This design was run with a modified .lib file in place of the original IHP SG13G2 PDK's. Gate delays, capacitances and power were changed (see the excerpt below), so these are not the results of the original IHP SG13G2. The PDK's .lef, .gds and wire RC files are unchanged.

$ cat config.mk
export PLATFORM = ihp-sg13g2
export DESIGN_NAME = hyperram_avm_arbiter
export DESIGN_NICKNAME = d
export VERILOG_FILES = /design/src/rtl/hyperram_arb_pkg.sv /design/src/rtl/hyperram_arb_pick.sv /design/src/rtl/hyperram_avm_arbiter.sv
export SDC_FILE = /design/constraint.sdc
export NUM_CORES = 1
export LEC_CHECK = 0
export BUFFER_PORTS_ARGS = -buffer_cell sg13g2_buf_1
export CORE_AREA = 24 24 119 122
export CTS_BUF_LIST = sg13g2_buf_2 sg13g2_buf_4 sg13g2_buf_8
export CTS_CLUSTER_SIZE = 6
export DETAILED_ROUTE_END_ITERATION = 10
export DIE_AREA = 0 0 143 146
export GPL_ROUTABILITY_DRIVEN = 1
export GPL_TIMING_DRIVEN = 0
export LIB_FILES = /design/modified/sg13g2_stdcell_typ_1p20V_25C.lib
export PLACE_DENSITY = 0.85
export SYNTH_ARGS = -nofsm -noshare
export SYNTH_HDL_FRONTEND = slang
export SYNTH_HIERARCHICAL = 1
export SYNTH_SLANG_ARGS = --single-unit
export TNS_END_PERCENT = 10
$ cat constraint.sdc
create_clock -name clk_x1_i -period 2.6 [get_ports clk_x1_i]
set_input_delay 0.52 -clock clk_x1_i [delete_from_list [all_inputs] [get_ports clk_x1_i]]
set_output_delay 0.52 -clock clk_x1_i [all_outputs]
set_load 0.05 [all_outputs]
$ cat src/rtl/hyperram_arb_pkg.sv
// Shared types and constants for the two-port HyperRAM Avalon-MM arbiter.
// Latency: n/a (declarations only).
// Backpressure: n/a.
package hyperram_arb_pkg;

    localparam int C_NUM_PORTS = 2;

    // IDLE    : no owner, both requesters stalled, arbitration happens here
    // WR      : owner's write burst forwarded, beats counted on acceptance
    // RD_CMD  : owner's read command forwarded until the controller takes it
    // RD_DATA : command path closed, read data counted back to the owner
    typedef enum logic [1:0] {
        IDLE    = 2'd0,
        WR      = 2'd1,
        RD_CMD  = 2'd2,
        RD_DATA = 2'd3
    } state_t;

endpackage

$ cat src/rtl/hyperram_arb_pick.sv
// Grant picker: chooses which requester wins the controller in IDLE.
// Latency: purely combinational, zero cycles.
// Backpressure: none; the caller only samples the result while idle.
//
// Ports:
//   req         in  : one request bit per port
//   last_grant  in  : port granted most recently (round-robin pointer)
//   grant_valid out : at least one port is requesting
//   grant_idx   out : winning port
//
// Build option HYPERRAM_ARB_FIXED_PRIO_EN: when defined, port 0 always wins a
// contest and last_grant is ignored; otherwise contests alternate.
module hyperram_arb_pick
    import hyperram_arb_pkg::*;
(
    input  logic [C_NUM_PORTS-1:0] req,
    input  logic                   last_grant,
    output logic                   grant_valid,
    output logic                   grant_idx
);

    always_comb begin
        grant_valid = |req;
        grant_idx   = 1'b0;
        if (req == 2'b10) begin
            grant_idx = 1'b1;
        end else if (req == 2'b11) begin
`ifdef HYPERRAM_ARB_FIXED_PRIO_EN
            grant_idx = 1'b0;
`else
            // Contest: hand the controller to whoever did not have it last.
            grant_idx = ~last_grant;
`endif
        end
    end

endmodule

$ cat src/rtl/hyperram_avm_arbiter.sv
// Two-port Avalon-MM arbiter in front of the HyperRAM controller slave port.
// Latency: grant one edge after request; command/readdata paths combinational.
// Backpressure: owner sees the controller's waitrequest; non-owner always stalled.
//
// Ports:
//   clk_x1_i, rst_i            : controller clock, async active-high reset
//   sN_avm_*_i (N = 0, 1)      : requester command (write/read/address/data/be/burstcount)
//   sN_avm_readdata_o          : broadcast copy of controller read data
//   sN_avm_readdatavalid_o     : read data valid, owner only, RD_DATA only
//   sN_avm_waitrequest_o       : stall to requester N
//   m_avm_*_o                  : command to the controller (zero outside WR/RD_CMD)
//   m_avm_readdata_i/.._valid_i/waitrequest_i : controller response
//   err_o                      : sticky, readdatavalid seen outside RD_DATA
//
// Build option HYPERRAM_ARB_FIXED_PRIO_EN selects fixed priority (port 0) on
// contention; default is round-robin.
module hyperram_avm_arbiter
    import hyperram_arb_pkg::*;
#(
    parameter int G_DATA_SIZE  = 16,
    parameter int G_ADDR_SIZE  = 32,
    parameter int G_BURST_SIZE = 8
) (
    input  logic                      clk_x1_i,
    input  logic                      rst_i,

    input  logic                      s0_avm_write_i,
    input  logic                      s0_avm_read_i,
    input  logic [G_ADDR_SIZE-1:0]    s0_avm_address_i,
    input  logic [G_DATA_SIZE-1:0]    s0_avm_writedata_i,
    input  logic [G_DATA_SIZE/8-1:0]  s0_avm_byteenable_i,
    input  logic [G_BURST_SIZE-1:0]   s0_avm_burstcount_i,
    output logic [G_DATA_SIZE-1:0]    s0_avm_readdata_o,
    output logic                      s0_avm_readdatavalid_o,
    output logic                      s0_avm_waitrequest_o,

    input  logic                      s1_avm_write_i,
    input  logic                      s1_avm_read_i,
    input  logic [G_ADDR_SIZE-1:0]    s1_avm_address_i,
    input  logic [G_DATA_SIZE-1:0]    s1_avm_writedata_i,
    input  logic [G_DATA_SIZE/8-1:0]  s1_avm_byteenable_i,
    input  logic [G_BURST_SIZE-1:0]   s1_avm_burstcount_i,
    output logic [G_DATA_SIZE-1:0]    s1_avm_readdata_o,
    output logic                      s1_avm_readdatavalid_o,
    output logic                      s1_avm_waitrequest_o,

    output logic                      m_avm_write_o,
    output logic                      m_avm_read_o,
    output logic [G_ADDR_SIZE-1:0]    m_avm_address_o,
    output logic [G_DATA_SIZE-1:0]    m_avm_writedata_o,
    output logic [G_DATA_SIZE/8-1:0]  m_avm_byteenable_o,
    output logic [G_BURST_SIZE-1:0]   m_avm_burstcount_o,
    input  logic [G_DATA_SIZE-1:0]    m_avm_readdata_i,
    input  logic                      m_avm_readdatavalid_i,
    input  logic                      m_avm_waitrequest_i,

    output logic                      err_o
);

    localparam logic [G_BURST_SIZE-1:0] C_ONE = G_BURST_SIZE'(1);

    state_t                   state, state_nxt;
    logic                     owner, owner_nxt;
    logic                     last_grant, last_grant_nxt;
    logic [G_BURST_SIZE-1:0]  beats, beats_nxt;
    logic                     err, err_nxt;

    logic [C_NUM_PORTS-1:0]   req;
    logic                     grant_valid;
    logic                     grant_idx;
    logic                     grant_write;
    logic [G_BURST_SIZE-1:0]  grant_bc;

    logic                     fwd;
    logic                     sel_write;
    logic                     sel_read;
    logic [G_ADDR_SIZE-1:0]   sel_address;
    logic [G_DATA_SIZE-1:0]   sel_writedata;
    logic [G_DATA_SIZE/8-1:0] sel_byteenable;
    logic [G_BURST_SIZE-1:0]  sel_burstcount;
    logic                     wr_accept;
    logic                     rd_accept;

    assign req[0] = s0_avm_write_i | s0_avm_read_i;
    assign req[1] = s1_avm_write_i | s1_avm_read_i;

    hyperram_arb_pick u_pick (
        .req         (req),
        .last_grant  (last_grant),
        .grant_valid (grant_valid),
        .grant_idx   (grant_idx)
    );

    // Candidate's write flag and burst length, looked at only in IDLE.
    assign grant_write = grant_idx ? s1_avm_write_i      : s0_avm_write_i;
    assign grant_bc    = grant_idx ? s1_avm_burstcount_i : s0_avm_burstcount_i;

    // Owner's command, straight through with no register stage.
    assign sel_write      = owner ? s1_avm_write_i      : s0_avm_write_i;
    assign sel_read       = owner ? s1_avm_read_i       : s0_avm_read_i;
    assign sel_address    = owner ? s1_avm_address_i    : s0_avm_address_i;
    assign sel_writedata  = owner ? s1_avm_writedata_i  : s0_avm_writedata_i;
    assign sel_byteenable = owner ? s1_avm_byteenable_i : s0_avm_byteenable_i;
    assign sel_burstcount = owner ? s1_avm_burstcount_i : s0_avm_burstcount_i;

    // The command path is open only while a command is still being handed over;
    // in IDLE and RD_DATA everything toward the controller is held at zero.
    assign fwd = (state == WR) || (state == RD_CMD);

    assign m_avm_write_o      = fwd & sel_write;
    assign m_avm_read_o       = fwd & sel_read;
    assign m_avm_address_o    = fwd ? sel_address    : '0;
    assign m_avm_writedata_o  = fwd ? sel_writedata  : '0;
    assign m_avm_byteenable_o = fwd ? sel_byteenable : '0;
    assign m_avm_burstcount_o = fwd ? sel_burstcount : '0;

    assign s0_avm_waitrequest_o = (fwd && !owner) ? m_avm_waitrequest_i : 1'b1;
    assign s1_avm_waitrequest_o = (fwd &&  owner) ? m_avm_waitrequest_i : 1'b1;

    assign s0_avm_readdata_o = m_avm_readdata_i;
    assign s1_avm_readdata_o = m_avm_readdata_i;

    assign s0_avm_readdatavalid_o = (state == RD_DATA) && !owner && m_avm_readdatavalid_i;
    assign s1_avm_readdatavalid_o = (state == RD_DATA) &&  owner && m_avm_readdatavalid_i;

    assign err_o = err;

    assign wr_accept = m_avm_write_o & ~m_avm_waitrequest_i;
    assign rd_accept = m_avm_read_o  & ~m_avm_waitrequest_i;

    always_ff @(posedge clk_x1_i or posedge rst_i) begin
        if (rst_i) begin
            state      <= IDLE;
            owner      <= 1'b0;
            last_grant <= 1'b1;   // port 0 wins the first contest
            beats      <= '0;
            err        <= 1'b0;
        end else begin
            state      <= state_nxt;
            owner      <= owner_nxt;
            last_grant <= last_grant_nxt;
            beats      <= beats_nxt;
            err        <= err_nxt;
        end
    end

    always_comb begin
        state_nxt      = state;
        owner_nxt      = owner;
        last_grant_nxt = last_grant;
        beats_nxt      = beats;
        err_nxt        = err;

        // Read data nobody is waiting for is dropped and flagged.
        if (m_avm_readdatavalid_i && (state != RD_DATA)) begin
            err_nxt = 1'b1;
        end

        case (state)
            IDLE: begin
                if (grant_valid) begin
                    owner_nxt      = grant_idx;
                    last_grant_nxt = grant_idx;
                    // A zero burstcount still moves one beat.
                    beats_nxt      = (grant_bc == '0) ? C_ONE : grant_bc;
                    state_nxt      = grant_write ? WR : RD_CMD;
                end
            end
            WR: begin
                if (wr_accept) begin
                    beats_nxt = beats - C_ONE;
                    if (beats == C_ONE) begin
                        state_nxt = IDLE;
                    end
                end
            end
            RD_CMD: begin
                if (rd_accept) begin
                    state_nxt = RD_DATA;
                end
            end
            RD_DATA: begin
                if (m_avm_readdatavalid_i) begin
                    beats_nxt = beats - C_ONE;
                    if (beats == C_ONE) begin
                        state_nxt = IDLE;
                    end
                end
            end
            default: begin
                state_nxt = IDLE;
            end
        endcase
    end

endmodule

$ cat ihp-sg13g2_excerpts/config.mk
# From ihp-sg13g2/config.mk (excerpt)
# The design's config.mk overrides what is set with ?=.
export DONT_USE_CELLS += \
sg13g2_lgcp_1 \
sg13g2_sighold \
sg13g2_slgcp_1 \
sg13g2_dfrbp_2
export CORE_MARGIN ?= 17.5
export PLACE_DENSITY ?= 0.65
export MIN_ROUTING_LAYER    ?= Metal2
export MAX_ROUTING_LAYER    ?= Metal5
$ cat ihp-sg13g2_excerpts/tech.lef
# From ihp-sg13g2/lef/sg13g2_tech.lef (excerpt)
LAYER Metal1
  TYPE ROUTING ;
  DIRECTION HORIZONTAL ;
  PITCH 0.42 ;
  WIDTH 0.16 ;
END Metal1
LAYER Metal2
  TYPE ROUTING ;
  DIRECTION VERTICAL ;
  PITCH 0.48 ;
  WIDTH 0.20 ;
END Metal2
LAYER Metal3
  TYPE ROUTING ;
  DIRECTION HORIZONTAL ;
  PITCH 0.42 ;
  WIDTH 0.20 ;
END Metal3
LAYER Metal4
  TYPE ROUTING ;
  DIRECTION VERTICAL ;
  PITCH 0.48 ;
  WIDTH 0.20 ;
END Metal4
LAYER Metal5
  TYPE ROUTING ;
  DIRECTION HORIZONTAL ;
  PITCH 0.42 ;
  WIDTH 0.20 ;
END Metal5
# From ihp-sg13g2/lef/sg13g2_stdcell.lef (excerpt)
SITE CoreSite
  CLASS CORE ;
  SIZE 0.48 BY 3.78 ;
END CoreSite
$ cat ihp-sg13g2_excerpts/setRC.tcl
# From ihp-sg13g2/setRC.tcl (excerpt)
# kohm/um and pF/um, for estimates until the routed wires are extracted.
set_layer_rc -layer Metal2 -resistance 2.53519E-03 -capacitance 1.69121E-04
set_layer_rc -layer Metal3 -resistance 1.54329E-03 -capacitance 1.82832E-04
set_layer_rc -layer Metal4 -resistance 6.31424E-04 -capacitance 1.66454E-04
set_layer_rc -layer Metal5 -resistance 6.84051E-04 -capacitance 8.57431E-05
set_wire_rc -signal -resistance 2.07259E-03 -capacitance 1.73072E-04
set_wire_rc -clock -resistance 2.48603E-03 -capacitance 1.44812E-04
$ cat ihp-sg13g2_excerpts/modified/cells.lib
/* modified .lib (not the original values) */
/* An excerpt, not the whole library; the values are the modified ones that the flow read. It holds,
   for a selection of cell families, the type with the most total area after synthesis of run 1. It
   also covers part of the worst setup path after layout of run 1. Delay tables are given for some
   arcs of that path, cut to the rows and columns near its slews and loads. Of an arc's conditions,
   only those that set its delay on the path are kept. The other tables are samples, cut to their
   first index points. Other cells, attributes and tables are omitted. */
/* /design/modified/sg13g2_stdcell_typ_1p20V_25C.lib (modified) */
library (sg13g2_stdcell_typ_1p20V_25C) {
  delay_model : table_lookup;
  capacitive_load_unit (1,pf);
  leakage_power_unit : "1pW";
  time_unit : "1ns";
  voltage_unit : "1V";
  nom_voltage : 1.2;
  power_lut_template (POWER_7x7ds1) {
    variable_1 : input_transition_time;
    variable_2 : total_output_net_capacitance;
  }
  lu_table_template (TIMING_DELAY_7x7ds1) {
    variable_1 : input_net_transition;
    variable_2 : total_output_net_capacitance;
  }
  power_lut_template (passive_POWER_7x1ds1) {
    variable_1 : input_transition_time;
  }
  cell (sg13g2_a22oi_1) {
    area : 10.8486;
    cell_leakage_power : 198.577;
    pin (Y) {
      direction : "output";
      function : "!((A1*A2)+(B1*B2))";
      max_capacitance : 0.3;
      timing () {
        related_pin : "A2";
        timing_sense : negative_unate;
        timing_type : combinational;
        when : "(A1 * B1)";
        cell_fall (TIMING_DELAY_7x7ds1) {
          index_1 ("0.0186, 0.0966, 0.174");
          index_2 ("0.001, 0.0234");
          values ( \
            "0.0754764, 0.223629", \
            "0.122571, 0.281867", \
            "0.15461, 0.332817" \
          );
        }
      }
      internal_power () {
        related_pin : "B2";
        rise_power (POWER_7x7ds1) {
          index_1 ("0.0186, 0.0966");
          index_2 ("0.001, 0.0234");
          values ( \
            "0.00309867, 0.00339127", \
            "0.00278157, 0.0031205" \
          );
        }
      }
    }
    pin (A1) {
      direction : "input";
      capacitance : 0.00288636;
    }
    pin (A2) {
      direction : "input";
      capacitance : 0.00287899;
    }
    pin (B1) {
      direction : "input";
      capacitance : 0.00282522;
    }
    pin (B2) {
      direction : "input";
      capacitance : 0.00280431;
    }
  }
  cell (sg13g2_and3_1) {
    area : 12.7008;
    cell_leakage_power : 167.195;
    pin (X) {
      direction : "output";
      function : "(A*B*C)";
      max_capacitance : 0.3;
      timing () {
        related_pin : "A";
        timing_sense : positive_unate;
        timing_type : combinational;
        cell_rise (TIMING_DELAY_7x7ds1) {
          index_1 ("0.0186, 0.0966");
          index_2 ("0.001, 0.0234");
          values ( \
            "0.141144, 0.259848", \
            "0.191069, 0.310574" \
          );
        }
      }
    }
    pin (A) {
      direction : "input";
      capacitance : 0.00225679;
    }
    pin (B) {
      direction : "input";
      capacitance : 0.00223782;
    }
    pin (C) {
      direction : "input";
      capacitance : 0.00224501;
    }
  }
  cell (sg13g2_buf_1) {
    area : 7.2576;
    cell_leakage_power : 130.174;
    pin (X) {
      direction : "output";
      function : "A";
      max_capacitance : 0.3;
    }
    pin (A) {
      direction : "input";
      capacitance : 0.00203705;
    }
  }
  cell (sg13g2_buf_16) {
    area : 45.36;
    pin (X) {
      direction : "output";
      function : "A";
      max_capacitance : 4.8;
      timing () {
        related_pin : "A";
        timing_sense : positive_unate;
        timing_type : combinational;
        cell_rise (TIMING_DELAY_7x7ds1) {
          index_1 ("0.0186, 0.0966, 0.174");
          index_2 ("0.001, 0.3744");
          values ( \
            "0.0649247, 0.150733", \
            "0.108588, 0.19578", \
            "0.13691, 0.226441" \
          );
        }
      }
    }
    pin (A) {
      direction : "input";
      capacitance : 0.0153449;
    }
  }
  cell (sg13g2_buf_4) {
    area : 14.5152;
    pin (X) {
      direction : "output";
      function : "A";
      max_capacitance : 1.2;
      timing () {
        related_pin : "A";
        timing_sense : positive_unate;
        timing_type : combinational;
        cell_rise (TIMING_DELAY_7x7ds1) {
          index_1 ("0.0186, 0.0966");
          index_2 ("0.001, 0.0936, 0.156");
          values ( \
            "0.0822007, 0.169908, 0.220973", \
            "0.130572, 0.219651, 0.270451" \
          );
        }
      }
    }
    pin (A) {
      direction : "input";
      capacitance : 0.00333193;
    }
  }
  cell (sg13g2_dfrbpq_1) {
    area : 48.9888;
    cell_leakage_power : 878.088;
    pin (Q) {
      direction : "output";
      function : "IQ";
      max_capacitance : 0.3;
    }
    pin (CLK) {
      direction : "input";
      capacitance : 0.00240962;
      internal_power () {
        rise_power (passive_POWER_7x1ds1) {
          index_1 ("0.0186, 0.0966, 0.174");
          values ( \
            "0.0164597, 0.0158841, 0.0159235" \
          );
        }
      }
    }
    pin (D) {
      direction : "input";
      capacitance : 0.00123507;
    }
    pin (RESET_B) {
      direction : "input";
      capacitance : 0.00442539;
    }
    ff (IQ,IQN) {
      clear : "RESET_B'";
      clocked_on : "CLK";
      next_state : "D";
    }
  }
  cell (sg13g2_dfrbpq_2) {
    area : 50.8032;
    pin (Q) {
      direction : "output";
      function : "IQ";
      max_capacitance : 0.6;
      timing () {
        related_pin : "CLK";
        timing_sense : non_unate;
        timing_type : rising_edge;
        cell_rise (TIMING_DELAY_7x7ds1) {
          index_1 ("0.0186, 0.0966");
          index_2 ("0.001, 0.0468");
          values ( \
            "0.246194, 0.35169", \
            "0.301391, 0.406874" \
          );
        }
      }
    }
    pin (CLK) {
      direction : "input";
      capacitance : 0.00241778;
    }
    pin (D) {
      direction : "input";
      capacitance : 0.00123825;
    }
    pin (RESET_B) {
      direction : "input";
      capacitance : 0.00446373;
    }
    ff (IQ,IQN) {
      clear : "RESET_B'";
      clocked_on : "CLK";
      next_state : "D";
    }
  }
  cell (sg13g2_inv_1) {
    area : 5.4432;
    cell_leakage_power : 74.9738;
    pin (Y) {
      direction : "output";
      function : "!(A)";
      max_capacitance : 0.3;
      timing () {
        related_pin : "A";
        timing_sense : negative_unate;
        timing_type : combinational;
        cell_rise (TIMING_DELAY_7x7ds1) {
          index_1 ("0.0966, 0.174");
          index_2 ("0.001, 0.0234");
          values ( \
            "0.0434184, 0.138843", \
            "0.0539106, 0.175523" \
          );
        }
      }
      internal_power () {
        related_pin : "A";
        rise_power (POWER_7x7ds1) {
          index_1 ("0.0186, 0.0966, 0.174");
          index_2 ("0.001, 0.0234, 0.039");
          values ( \
            "0.00182204, 0.00234304, 0.00233587", \
            "0.0018215, 0.00205302, 0.00214501", \
            "0.00204168, 0.00198618, 0.00204175" \
          );
        }
      }
    }
    pin (A) {
      direction : "input";
      capacitance : 0.00237998;
    }
  }
  cell (sg13g2_mux2_1) {
    area : 18.144;
    cell_leakage_power : 327.631;
    pin (X) {
      direction : "output";
      function : "(!S*A0)+(S*A1)";
      max_capacitance : 0.3;
      timing () {
        related_pin : "A0";
        timing_sense : positive_unate;
        timing_type : combinational;
        cell_rise (TIMING_DELAY_7x7ds1) {
          index_1 ("0.0186, 0.0966, 0.174");
          index_2 ("0.001, 0.0234, 0.039");
          values ( \
            "0.117421, 0.222382, 0.288357", \
            "0.170204, 0.27566, 0.341778", \
            "0.206123, 0.312905, 0.379236" \
          );
        }
      }
    }
    pin (A0) {
      direction : "input";
      capacitance : 0.00308641;
    }
    pin (A1) {
      direction : "input";
      capacitance : 0.00320192;
    }
    pin (S) {
      direction : "input";
      capacitance : 0.00560584;
    }
  }
  cell (sg13g2_nand2_1) {
    area : 7.2576;
    cell_leakage_power : 121.868;
    pin (Y) {
      direction : "output";
      function : "!(A*B)";
      max_capacitance : 0.3;
      timing () {
        related_pin : "A";
        timing_sense : negative_unate;
        timing_type : combinational;
        cell_rise (TIMING_DELAY_7x7ds1) {
          index_1 ("0.0186, 0.0966");
          index_2 ("0.001, 0.0234");
          values ( \
            "0.0293062, 0.11205", \
            "0.0563802, 0.167072" \
          );
        }
      }
    }
    pin (A) {
      direction : "input";
      capacitance : 0.00239532;
    }
    pin (B) {
      direction : "input";
      capacitance : 0.00247184;
    }
  }
  cell (sg13g2_nor2_1) {
    area : 7.2576;
    cell_leakage_power : 92.8743;
    pin (Y) {
      direction : "output";
      function : "!(A+B)";
      max_capacitance : 0.3;
    }
    pin (A) {
      direction : "input";
      capacitance : 0.00325353;
    }
    pin (B) {
      direction : "input";
      capacitance : 0.00312339;
    }
  }
  cell (sg13g2_nor2b_2) {
    area : 12.7008;
    pin (Y) {
      direction : "output";
      function : "!(A+!B_N)";
      max_capacitance : 0.6;
      timing () {
        related_pin : "B_N";
        timing_sense : positive_unate;
        timing_type : combinational;
        cell_rise (TIMING_DELAY_7x7ds1) {
          index_1 ("0.0966, 0.174, 0.3294");
          index_2 ("0.001, 0.0468");
          values ( \
            "0.220344, 0.47652", \
            "0.268059, 0.525734", \
            "0.338113, 0.598811" \
          );
        }
      }
    }
    pin (A) {
      direction : "input";
      capacitance : 0.00606867;
    }
    pin (B_N) {
      direction : "input";
      capacitance : 0.0028681;
    }
  }
  cell (sg13g2_o21ai_1) {
    area : 9.072;
    cell_leakage_power : 130.439;
    pin (Y) {
      direction : "output";
      function : "!((A1+A2)*B1)";
      max_capacitance : 0.3;
      timing () {
        related_pin : "A1";
        timing_sense : negative_unate;
        timing_type : combinational;
        cell_rise (TIMING_DELAY_7x7ds1) {
          index_1 ("0.0186, 0.0966");
          index_2 ("0.001, 0.0234, 0.039");
          values ( \
            "0.128336, 0.429364, 0.635489", \
            "0.183069, 0.491581, 0.69825" \
          );
        }
      }
    }
    pin (A1) {
      direction : "input";
      capacitance : 0.0028321;
    }
    pin (A2) {
      direction : "input";
      capacitance : 0.0028061;
    }
    pin (B1) {
      direction : "input";
      capacitance : 0.00269609;
    }
  }
  cell (sg13g2_or4_1) {
    area : 14.5152;
    cell_leakage_power : 114.18;
    pin (X) {
      direction : "output";
      function : "(A+B+C+D)";
      max_capacitance : 0.3;
      timing () {
        related_pin : "A";
        timing_sense : positive_unate;
        timing_type : combinational;
        cell_rise (TIMING_DELAY_7x7ds1) {
          index_1 ("0.0186, 0.0966");
          index_2 ("0.001, 0.0234");
          values ( \
            "0.116186, 0.235969", \
            "0.190284, 0.309803" \
          );
        }
      }
    }
    pin (A) {
      direction : "input";
      capacitance : 0.00279488;
    }
    pin (B) {
      direction : "input";
      capacitance : 0.00269692;
    }
    pin (C) {
      direction : "input";
      capacitance : 0.00266154;
    }
    pin (D) {
      direction : "input";
      capacitance : 0.00257287;
    }
  }
  cell (sg13g2_xor2_1) {
    area : 14.5152;
    cell_leakage_power : 210.691;
    pin (X) {
      direction : "output";
      function : "(A^B)";
      max_capacitance : 0.3;
      timing () {
        related_pin : "A";
        timing_sense : positive_unate;
        timing_type : combinational;
        when : "!B";
        cell_rise (TIMING_DELAY_7x7ds1) {
          index_1 ("0.0186, 0.0966, 0.174");
          index_2 ("0.001, 0.0234");
          values ( \
            "0.0976961, 0.27967", \
            "0.147835, 0.328887", \
            "0.181712, 0.361906" \
          );
        }
      }
    }
    pin (A) {
      direction : "input";
      capacitance : 0.00551546;
    }
    pin (B) {
      direction : "input";
      capacitance : 0.00493019;
    }
  }
}
Results with the modified .lib:
---- Word level (Yosys, flattened, before mapping) ----
Index checks and enable logic that the tools add are counted.
cells by class
  bitwise logic cells ..................... 8
  add/sub/neg operators ................... 1
  reductions and logical operators ........ 16
  muxes and demuxes ....................... 28
  equality and inequality tests ........... 11
operators with widths
  cell                                                                    number
  32-bit two-way mux                                                      2
  8-bit two-way mux                                                       7
  16-bit two-way mux                                                      2
  8-bit one-hot mux with 3 select lines                                   1
  2-bit two-way mux                                                       8
  2-bit inequality test (second input constant)                           5
  2-bit equality test (second input constant)                             4
  8-bit by 1-bit equality test with 1-bit output (second input constant)  1
  8-bit logical NOT                                                       1
  2-bit one-hot mux with 4 select lines                                   1
  4-bit AND reduction                                                     2
  8-bit by 1-bit subtractor with 8-bit output (second input constant)     1
  1-bit logical AND                                                       7
  1-bit two-way mux                                                       7
  1-bit AND                                                               4
  3-bit nonzero test                                                      1
  2-bit by 1-bit equality test with 1-bit output (second input constant)  1
  2-bit logical NOT                                                       1
  1-bit inverter                                                          2
  1-bit OR                                                                2
  2-bit AND reduction                                                     1
  2-bit OR reduction                                                      1
  1-bit logical NOT                                                       1
  1-bit logical OR                                                        1
storage, ports and cells
  output and inout bits ................... 97
  bits in registers ....................... 13
  input port bits ......................... 140

---- Longest topological paths before layout ----
Gate-level depths: netlist of run 1.
  depth after elaboration ................. 9
  gate-level depth with buffers ........... 9

---- Cells and area by module ----
Netlist of run 1, hierarchy kept.
modules (own cells, without submodules)
  module                area each (um2)  cells an instance  seq. area each (um2)  instances
  hyperram_avm_arbiter  3192.6           298                636.9                 1
  hyperram_arb_pick     23.6             3                  0.0                   1

---- Worst setup path after synthesis of run 1 ----
OpenSTA, ideal clock, no wires.
  kind .................................... input port to flip-flop
  start ................................... input port s1_avm_write_i
  end ..................................... register beats[0]
  stages .................................. 6
  slack ................................... 587 ps
  setup time .............................. 227 ps
  data arrival time ....................... 1786 ps
  data required time ...................... 2373 ps
  cells stage by stage .................... or2_1 -> or2_1 -> nor2b_1 -> a21oi_1 -> nand2_1 -> a221oi_1
on the way
  elaborated cells between the ends (all ways) .. 17
RTL lines
  element                          RTL line                     source
  start, declared                  hyperram_avm_arbiter.sv:37   input logic s1_avm_write_i,
  1-bit OR                         hyperram_avm_arbiter.sv:85   assign req[1] = s1_avm_write_i | s1_avm_read_i;
  2-bit OR reduction               hyperram_arb_pick.sv:23      grant_valid = |req;
  via grant_valid                  hyperram_avm_arbiter.sv:69   logic grant_valid;
  2-bit inequality test (no line)  n/a
  4-bit AND reduction (no line)    n/a
  end signal, assigned             hyperram_avm_arbiter.sv:142  beats <= beats_nxt;
  end, declared                    hyperram_avm_arbiter.sv:65   logic [G_BURST_SIZE-1:0] beats, beats_nxt;
The timed path passes the listed nets, and every way through them passes these cells. The select of a mux whose other input is x is not followed.
A chain may end at the register's enable or synchronous reset.

---- Worst setup path in the final report of run 1 ----
  start ................................... register state[1]
  end ..................................... output port m_avm_address_o[21]
on the way
  longest elaborated chain between the ends .. 3
  elaborated cells between the ends (all ways) .. 4
ends and longest elaborated chain
  element                                                                                RTL line                     source
  start, declared                                                                        hyperram_avm_arbiter.sv:62   state_t state, state_nxt;
  start signal, assigned                                                                 hyperram_avm_arbiter.sv:139  state <= state_nxt;
  2-bit by 1-bit equality test with 1-bit output or 2-bit equality test (tied branches)  hyperram_avm_arbiter.sv:108  assign fwd = (state == WR) || (state == RD_CMD);
  1-bit logical OR *                                                                     hyperram_avm_arbiter.sv:108
  32-bit two-way mux *                                                                   hyperram_avm_arbiter.sv:112  assign m_avm_address_o = fwd ? sel_address : '0;
  end, declared                                                                          hyperram_avm_arbiter.sv:49   output logic [G_ADDR_SIZE-1:0] m_avm_address_o,
Mark *: on every way between the ends. The rest lies on a longest branch, timed or not.

---- The excerpt's cells in the synthesized netlist of run 1 ----
cells by type
  cell                           number  area of all instances (um2)
  a22oi_1                        69      748.6
  dfrbpq_1                       13      636.9
  inv_1                          71      386.5
  buf_1                          48      348.4
  mux2_1                         10      181.4
  o21ai_1                        17      154.2
  nor2_1                         9       65.3
  or4_1                          4       58.1
  nand2_1                        7       50.8
  buf_16                         1       45.4
  and3_1                         3       38.1
  buf_4                          2       29.0
  xor2_1                         1       14.5
  types not in the excerpt (14)  46      459.0
  all cells                      301     3216.1

---- Cell delays on the worst setup path of the routed design of run 1 ----
Loads are pin plus wire capacitance. Wire resistance can move a delay away from a plain table lookup.
launch
  kind .................................... flip-flop to output port
  clock arrival at the launching flip-flop .. 0.2043 ns
arc by arc
  cell      pins      edge in and out  input wire delay (ns)  input transition (ns)  fanout  load (pF)  arc delay (ns)
  dfrbpq_2  CLK to Q  rise to rise     0.0000                 0.0552                 1       0.0168     0.3085
  buf_16    A to X    rise to rise     0.0001                 0.0689                 2       0.0094     0.0950
  buf_2     A to X    rise to rise     0.0001                 0.0219                 8       0.0361     0.1290
  xor2_1    A to X    rise to rise     0.0004                 0.0955                 2       0.0070     0.1953
  nor2b_2   B_N to Y  rise to rise     0.0001                 0.1176                 1       0.0098     0.2825
  buf_8     A to X    rise to rise     0.0001                 0.1151                 7       0.0326     0.1300
  buf_1     A to X    rise to rise     0.0005                 0.0383                 3       0.0137     0.1106
  buf_4     A to X    rise to rise     0.0001                 0.0743                 8       0.0348     0.1488
  a22oi_1   A2 to Y   rise to fall     0.0008                 0.0593                 1       0.0062     0.1355
  inv_1     A to Y    fall to rise     0.0001                 0.1038                 1       0.0078     0.0739
  buf_4     A to X    rise to rise     0.0001                 0.0581                 1       0.0564     0.1589
end of the path
  data arrival time ....................... 1.9758 ns
  data required time ...................... 2.0800 ns
  slack ................................... 0.1042 ns

Results with the modified .lib:
==> metrics.cfg, run 1 <==
[yosys]
synth_commonest_cells=inv_1 (71), a22oi_1 (69), buf_1 (48)
syn_area_um2=3219
ys_types=27
syn-num-nets=441
postSynthCellCount=301
synth_most_common_cell=inv_1
yosys_warnings=4
synth_area_leaders=a22oi_1 (23%), dfrbpq_1 (20%), inv_1 (12%), buf_1 (11%), mux2_1 (5.6%)
syn_area_per_cell_um2=10.69
yosys.area.top_type=a22oi_1
synth_seq_area_share=0.1980
ys_ff_latch=13
synth.top_cell.area_share=0.2327
synth_ff_type=dfrbpq_1

[die]
die_area_um2=20880
tap_cells=0
start_util=0.3602
row_count=25
core_area_um2=8936
io_pins=237
die_w_um=143
die_h_um=146

[placed_design]
place.gp.congestion=0.7137
port_buffers=220
dpl.hpwl_um=14200
placed_cells=540

[clock_tree]
root_buffer=buf_4
cts_hold_buf=0
cts_setup_buffers=0
clk_latency_ns=0.20
cts_tree=done
h-tree-depth=1
clk_pin_slew_worst_paths_ns=0.06
numCtsBuffers=3
clkSinkCount=13
clock_path_buffers=2

[detailed_routing]
wl_metal2_um=8107
vias=3026
wl_metal3_um=7386
drt_iter0_markers=257
dr.pass1.iters=4
drc_errors=0
wl_per_cell_um=30.33
vias_per_cell=5.563
wl_metal4_um=998
ant_nets=0
drt-total-wl_um=16500

[layout]
nNetsFinal=685
layout-drive-gt1-share=0.1415
final_cells=544
antenna_cells=0
syn2layout_area_growth_pct=66.18

[worst_setup_path]
crit_buf_inv=7
worst_path_dominant_cell_family=buffers and inverters
crit_type=flip-flop to primary output
r2r_slack_ns=0.61
critPathSlowestCell=dfrbpq_2
path_cells=buf_16 > buf_2 > xor2_1 > nor2b_2 > buf_8 > buf_1 > buf_4 > a22oi_1 > inv_1 > buf_4
worstPathRequired_ns=2.08
ff2ff_path_depth=8
crit_path_end_kind=primary output
cp.depth=10
critPathMaxStageDelay_ns=0.31
cpMostUsedCell=buf_4
crit_arrival_ns=1.98
crit_fanout=8
crit_path_start_kind=flip-flop

[timing]
layout_min_cycle_time_ns=2.496
fmax_mhz=400.7
slew_viol_final=0
worstMarginPinSlew_ns=0.5781
slew_headroom=0.7694
setup_viol=0
finalHoldViolCount=0
skew_ns=0.002487
tns_ns=0
finalCritPeriodShare=0.9599
fanout_violations=0
rsz0062_at_grt=yes
fin_worst_hold_slack_ns=0.4142

[hold_path]
hold_class=flip-flop to flip-flop
worstHoldPathCells=1

[pwr]
ir_worst_vdd_v=0.003524
power.leakage_uw=0.3973
powerDensity_nw_per_um2=342.0

[global_route]
overflow=0
grt_start_max_net_pins=9
antenna_found_initial=0
first_global_vias=2872
track_usage=0.1002
grt_pass1_wl_um=22500

[run]
max_cap_violations=0

[status]
status=completed

[cell usage in the layout (no fill, tap or decap)]
cell / n
buf_4: 30
a22oi_1: 69
dfrbpq_2: 1
mux2_1: 10
a21oi_1: 6
or4_1: 4
buf_1: 222
inv_1: 72
nor2b_1: 3
o21ai_1: 17
buf_2: 37
nand3b_1: 2
nor2b_2: 1
nand2_1: 7
or2_1: 4
a221oi_1: 1
and3_1: 3
nand3_1: 5
nor2_1: 9
buf_16: 1
nand2b_2: 1
xor2_1: 1
a21o_1: 4
nand2b_1: 3
buf_8: 6
and2_1: 4
dfrbpq_1: 12
nor4_1: 3
nand4_1: 2
nor3_1: 4
[timing repair]
action	in CTS	in global routing
resized for setup	60	44
setup endpoints to repair	52	53
cloned	0	0
pin swaps	1	3
[cell families (layout without fill, tap and decap cells)]
group / count (synthesis) / count (layout) / share of synthesized area
buf+inv: 125 / 368 / 0.2601
mux: 10 / 10 / 0.05642
simple gates: 55 / 55 / 0.1630
xor+xnor: 1 / 1 / 0.004513
compound gates: 97 / 97 / 0.3179
flops: 13 / 13 / 0.1980
[stage by stage]
| step | total power, uW | setup WS [ns] | utilization | cell area, um2 |
|---|---|---|---|---|
| after floorplan | 1270 | 0.5875 | - | 3219 |
| after CTS | 1736 | 0.002884 | 0.5724 | 5115 |
| after global placement | 1530 | 0.2066 | 0.5389 | 4815 |
| after detailed placement | 1575 | -0.04022 | 0.5543 | 4953 |
| final | 1829 | 0.1042 | 0.5986 | 5349 |
| after global routing | 1911 | -0.04740 | 0.5986 | 5349 |
[routing by layer]
layer,share of wire,up-vias,global-route usage
Metal1,-,1490,-
Metal4,0.060,2,0.002826
Metal2,0.49,1389,0.2459
Metal3,0.45,145,0.1606
Metal5,0.00042,-,0
[flip-flops by register name, indices dropped and copies added (netlist names)]
register	flops
beats	8
err_o	1
last_grant	1
owner	1
state	2
[path summary, 6_finish.rpt]
kind | start | to
min reg2reg | err_o$_DFFE_PP0P_ | err_o$_DFFE_PP0P_
min | err_o$_DFFE_PP0P_ | err_o$_DFFE_PP0P_
min in group asynchronous | rst_i | beats[6]$_DFFE_PP0P_
max reg2reg | last_grant$_DFFE_PP1P_ | beats[0]$_DFFE_PP0P_
max in group asynchronous | rst_i | beats[0]$_DFFE_PP0P_
max | state[1]$_DFFE_PP0P_ | m_avm_address_o[21]
[area by class of cell]
cell class | instances | area [um2]
Buffer | 54 | 469.9
Sequential cell | 13 | 638.7
Clock buffer | 3 | 43.55
Clock inverter | 1 | 5.443
Multi-Input combinational cell | 163 | 1749
Fill cell | 529 | 3587
Timing Repair Buffer | 239 | 2056
Inverter | 71 | 386.5
[report_power, final]
group / switching (uW) / internal (uW) / total [uW]
clock network: 41.8 / 61.3 / 103
logic: 660 / 505 / 1170
registers: 39.6 / 521 / 561
No activity file was read; power rests on OpenSTA's default activity.
==> run 2: changes to the inputs <==
==> constraint.sdc (replaced) <==
create_clock -name clk_x1_i -period 2.6 [get_ports clk_x1_i]
set_input_delay 0.39 -clock clk_x1_i [delete_from_list [all_inputs] [get_ports clk_x1_i]]
set_output_delay 0.39 -clock clk_x1_i [all_outputs]
set_load 0.05 [all_outputs]
Results with the modified .lib:
==> run 2 against run 1 <==
Setup slack better by 0.072 ns. Worst hold slack about the same. Global-route usage is essentially flat. Final area fell by 4.1%. Via count fell by 3.7%. Highest routed layer unchanged. Non-clock buffer count is the same. Fmax grew 3.0%. Combinational power down 8%. Wire length is 3.9% lower. Sequential share of layout area is 0.52 points higher. Utilization decreased by 2.5 points.
==> metrics.cfg, run 2 (same netlist as run 1, synthesis figures left out) <==
[status]
status=completed

[die]
core_area_um2=8936  ; unchanged
tap_cells=0  ; unchanged
row_count=25  ; unchanged
die_w_um=143  ; unchanged
io_pins=237  ; unchanged
start_util=0.3602  ; unchanged
die_h_um=146  ; unchanged
die_area_um2=20880  ; unchanged

[layout]
layout-drive-gt1-share=0.1379  ; -0.003676
multi_input_area_um2=1749  ; unchanged
top_regs=beats (8), state (2)
final_common_cell=buf_1
antenna_cells=0  ; unchanged
largest_reg_flops=8  ; unchanged
nNetsFinal=685  ; unchanged
max_flop_register=beats
final_cell_mix=buf_1 (224), inv_1 (72), a22oi_1 (69)
fillers=551  ; +4.2%
ff_latch_area_um2=638.7  ; unchanged
syn2layout_area_growth_pct=59.30
final_util=0.5738  ; -0.02477

[pwr]
powerDensity_nw_per_um2=340.6  ; -0.40%
power.leakage_uw=0.4106  ; +3.4%
ir_worst_vdd_v=0.003692  ; +4.8%
finalPower_uw=1747  ; -4.5%

[worst_setup_path]
crit_arrival_ns=2.03  ; +0.05 ns
crit_end=m_avm_writedata_o[13]
r2r_slack_ns=0.61  ; about the same
crit_path_end_kind=primary output
crit_type=flip-flop to primary output
cpMostUsedCell=buf_2
timing.rr.end=beats[6]$_DFFE_PP0P_
critPathMaxStageDelay_ns=0.31  ; about the same
cp-startpoint=state[1]$_DFFE_PP0P_
path_cells=buf_16 > buf_2 > xor2_1 > nor2b_2 > buf_2 > buf_2 > buf_2 > a22oi_1 > inv_1 > buf_2
crit_path_start_kind=flip-flop
ff2ff_path_depth=6  ; -2
critPathSlowestCell=dfrbpq_2
r2r-start=state[1]$_DFFE_PP0P_
worstPathRequired_ns=2.21  ; +0.13 ns
crit_fanout=8  ; unchanged

[placed_design]
dpl.hpwl_um=14200  ; unchanged
port_buffers=220  ; unchanged
place.gp.congestion=0.7137  ; unchanged

[timing]
slew_headroom=0.7689  ; about the same
fmax_mhz=412.5  ; +3.0%
fanout_violations=0  ; unchanged
tns_ns=0  ; unchanged
finalHoldViolCount=0  ; unchanged
finalCritPeriodShare=0.9323  ; -0.02758
layout_min_cycle_time_ns=2.424  ; -0.07170 ns
setup_viol=0  ; unchanged
skew_ns=0.002352  ; -0.0001354 ns
slew_viol_final=0  ; unchanged
worstMarginPinSlew_ns=0.5794  ; +0.001290 ns
rsz0062_at_grt=no

[run]
max_cap_violations=0  ; unchanged

[detailed_routing]
drt-total-wl_um=15860  ; -3.9%
vias_per_cell=5.358  ; -3.7%
dr.pass1.iters=4  ; unchanged
drc_errors=0  ; unchanged
ant_nets=0  ; unchanged
wl_per_cell_um=29.15  ; -3.9%
vias=2915  ; -3.7%
drt_iter0_markers=200  ; -22%

[global_route]
first_global_vias=2895  ; +0.80%
overflow=0  ; unchanged
grt_start_max_net_pins=9  ; unchanged
antenna_found_initial=0  ; unchanged
track_usage=0.1004  ; +0.0002416
grt_pass1_wl_um=22560  ; +0.28%

[clock_tree]
clkSinkCount=13  ; unchanged
clk_latency_ns=0.20  ; about the same
numCtsBuffers=3  ; unchanged
cts_tree=done
root_buffer=buf_4
h-tree-depth=1  ; unchanged
clock_path_buffers=2  ; unchanged
clk_pin_slew_worst_paths_ns=0.06  ; about the same

[hold_path]
hold_class=flip-flop to flip-flop

==> run 2: area by class of cell <==
type | instances | share of cell area
clock inverter | 1 | 0.001062
buffer | 54 | 0.08811
sequential | 13 | 0.1246
multi-input combinational | 163 | 0.3411
inverter | 71 | 0.07537
clock buffer | 3 | 0.008493
timing repair buffer | 239 | 0.3613
==> run 2: power by group <==
group	switching, uW	internal, uW
clock	42.2	61.4
combinational	647	435
sequential	39.3	521
==> run 2: worst max-delay path: cells and delay by family, from the launching register on <==
kind / cells / cell delay [ns]
AOI/OAI and AO/OA: 1 / 0.16
xor gates and xnor gates: 1 / 0.20
buffers and inverters: 7 / 0.91
DFF: 1 / 0.31
and+or+nand+nor: 1 / 0.25
==> run 2: how the worst min path moves through the flow <==
stage / start / end / slack, ns / cells after the start
global placement: err_o$_DFFE_PP0P_ / err_o$_DFFE_PP0P_ / 0.39 / 1
detailed placement: err_o$_DFFE_PP0P_ / err_o$_DFFE_PP0P_ / 0.40 / 1
CTS: err_o$_DFFE_PP0P_ / err_o$_DFFE_PP0P_ / 0.42 / 1
finish: err_o$_DFFE_PP0P_ / err_o$_DFFE_PP0P_ / 0.41 / 1
floorplan: beats[3]$_DFFE_PP0P_ / beats[3]$_DFFE_PP0P_ / 0.45 / 2
global route: err_o$_DFFE_PP0P_ / err_o$_DFFE_PP0P_ / 0.45 / 1
==> run 2: metrics by stage <==
stage	instance area, um2	instances	hold WS [ns]	setup slack, ns
finish	5127	544	0.4144	0.1759
floorplan	3219	301	0.4517	0.7175
global route	5127	544	0.4537	0.03089
detailed placement	4953	540	0.3974	0.08978
CTS	5095	544	0.4221	0.003504
global placement	4815	521	0.3903	0.3366
==> run 2: timing repair <==
item                       4_1_cts  5_1_grt
hold buffers                     0        0
pin swaps                        0        3
resized for setup               51       15
setup buffers                    0        0
setup endpoints to repair       50       50
==> run 2: routing by layer <==
| metal | wire (um) | track usage | share of wire | vias up |
|---|---|---|---|---|
| Metal4 | 825 | 0.002826 | 0.052 | 3 |
| Metal5 | 14 | 0 | 0.00088 | - |
| Metal2 | 7794 | 0.2461 | 0.49 | 1307 |
| Metal3 | 7225 | 0.1613 | 0.46 | 114 |
| Metal1 | - | - | - | 1491 |
==> run 3: changes to the inputs <==
Settings changed: CELL_PAD_IN_SITES_DETAIL_PLACEMENT set to 1, CELL_PAD_IN_SITES_GLOBAL_PLACEMENT set to 1, CORE_AREA 24 24 119 122 to 24 24 144 147, DIE_AREA 0 0 143 146 to 0 0 168 171.
Results with the modified .lib:
==> run 3 against run 2 <==
First-iteration DRC count is 18% lower. Flip-flop and latch count unchanged. Final cell count is the same. Total power increased by 2.3%. Combinational power rose by 4%. Via count fell by 1.1%. Largest power group unchanged.
==> metrics.cfg, run 3 (same netlist as run 1, synthesis figures left out) <==
[status]
status=completed

[layout]
multi_input_area_um2=1749  ; unchanged
layout-drive-gt1-share=0.1397  ; +0.001838
final_cell_mix=buf_1 (223), inv_1 (72), a22oi_1 (69)
max_flop_register=beats
final_cells=544  ; unchanged
stdcell_area_um2=5184  ; +1.1%
syn2layout_area_growth_pct=61.05
largest_reg_flops=8  ; unchanged
nNetsFinal=685  ; unchanged
fillers=1166  ; +110%
ff_latch_area_um2=638.7  ; unchanged
top_regs=beats (8), state (2)
final_util=0.3686  ; -0.2052
antenna_cells=0  ; unchanged
final_common_cell=buf_1

[global_route]
antenna_found_initial=0  ; unchanged
grt_start_max_net_pins=9  ; unchanged
grt_pass1_wl_um=24880  ; +10%
track_usage=0.07949  ; -0.02095
first_global_vias=3114  ; +7.6%
overflow=0  ; unchanged

[die]
io_pins=237  ; unchanged
row_count=31  ; +24%
die_h_um=171  ; +17%
start_util=0.2289  ; -0.1313
die_w_um=168  ; +17%
die_area_um2=28730  ; +38%
core_area_um2=14060  ; +57%
tap_cells=0  ; unchanged

[timing]
layout_min_cycle_time_ns=2.470  ; +0.04621 ns
rsz0062_at_grt=yes
slew_viol_final=0  ; unchanged
fmax_mhz=404.8  ; -1.9%
worstMarginPinSlew_ns=0.6436  ; +0.06419 ns
skew_ns=0.002927  ; +0.0005751 ns
fin_worst_hold_slack_ns=0.4191  ; +0.004716 ns
finalCritPeriodShare=0.9501  ; +0.01777
fanout_violations=0  ; unchanged
finalHoldViolCount=0  ; unchanged
slew_headroom=0.7433  ; -0.02560
tns_ns=0  ; unchanged
setup_viol=0  ; unchanged

[clock_tree]
clk_latency_ns=0.20  ; about the same
clock_path_buffers=2  ; unchanged
h-tree-depth=1  ; unchanged
clk_pin_slew_worst_paths_ns=0.06  ; about the same
clkSinkCount=13  ; unchanged
numCtsBuffers=3  ; unchanged
root_buffer=buf_4
cts_setup_buffers=0  ; unchanged
cts_tree=done
cts_hold_buf=0  ; unchanged

[placed_design]
port_buffers=220  ; unchanged
placed_cells=540  ; unchanged
dpl.hpwl_um=15810  ; +11%
place.gp.congestion=0.6541  ; -8.4%
dpl_cell_area_um2=4953  ; unchanged

[detailed_routing]
drt_iter0_markers=164  ; -18%
drc_errors=0  ; unchanged
wl_metal4_um=402  ; -51%
vias_per_cell=5.298  ; -1.1%
vias=2882  ; -1.1%
wl_per_cell_um=32.25  ; +11%
wl_metal3_um=7844  ; +8.6%
dr.pass1.iters=4  ; unchanged
drt-total-wl_um=17540  ; +11%
wl_metal2_um=9296  ; +19%
ant_nets=0  ; unchanged

[hold_path]
worstHoldPathCells=1  ; unchanged
hold_class=flip-flop to flip-flop

[run]
max_cap_violations=0  ; unchanged

[pwr]
power.leakage_uw=0.8341  ; +100%
powerDensity_nw_per_um2=344.6  ; +1.2%
ir_worst_vdd_v=0.005353  ; +45%

[worst_setup_path]
crit_type=flip-flop to primary output
crit_path_end_kind=primary output
crit_fanout=8  ; unchanged
worstPathRequired_ns=2.21  ; about the same
crit_path_start_kind=flip-flop
crit_arrival_ns=2.08  ; +0.05 ns
ff2ff_path_depth=6  ; unchanged

run 3: cell types whose count changed in the layout (fill, tap and decap cells not counted):
cell	previous run	this run
buf_1	224	223
buf_4	6	16
buf_2	65	56
run 3: timing repair:
| item | CTS | global route |
|---|---|---|
| resized for setup | 63 | 14 |
| pin swaps | 1 | 1 |
| hold endpoints to repair | 0 | 0 |
| endpoints found under the setup margin | 50 | 48 |
run 3: power breakdown:
group          internal [uW]  switching [uW]
clock network           61.5            44.9
logic                    452             666
registers                521            40.6
total                   1030             752
run 3: routing by layer:
metal | vias to the layer above | global-route usage | part of all wire
Metal5 | - | 0 | 0
Metal4 | 0 | 0.001110 | 0.023
Metal3 | 71 | 0.1243 | 0.45
Metal2 | 1319 | 0.2020 | 0.53
Metal1 | 1492 | - | -
run 3: final cells by class:
cell class / instances / area share
Inverter: 71 / 0.07455
Buffer: 54 / 0.08925
Sequential cell: 13 / 0.1232
Clock inverter: 1 / 0.001050
Timing Repair Buffer: 239 / 0.3661
Multi-Input combinational cell: 163 / 0.3374
Clock buffer: 3 / 0.008400
run 3: final timing paths:
path / from / to / slack, ns
worst max-delay path: state[1]$_DFFE_PP0P_ / m_avm_address_o[5] / 0.13
max in group asynchronous: rst_i / beats[0]$_DFFE_PP0P_ / 1.77
min in group asynchronous: rst_i / beats[1]$_DFFE_PP0P_ / 0.67
worst min-delay path: err_o$_DFFE_PP0P_ / err_o$_DFFE_PP0P_ / 0.42
worst min register to register: err_o$_DFFE_PP0P_ / err_o$_DFFE_PP0P_ / 0.42
worst max register to register: state[0]$_DFFE_PP0P_ / beats[0]$_DFFE_PP0P_ / 0.54
run 3: per-stage QoR:
stage	setup slack, ns	power, uW
4_1_cts	0.04038	1760
6_report	0.1297	1786
2_1_floorplan	0.7175	1270
5_1_grt	-0.006216	1864
3_3_place_gp	0.3019	1543
3_5_place_dp	-0.03032	1598
run 3: worst max-delay path: stages (launching register included):
cell and delay, ns:
dfrbpq_2 0.31, buf_16 0.09, buf_2 0.13, xor2_1 0.24, nor2b_2 0.29, buf_4 0.16, buf_2 0.11, buf_2 0.15
a22oi_1 0.17, inv_1 0.06, buf_2 0.18
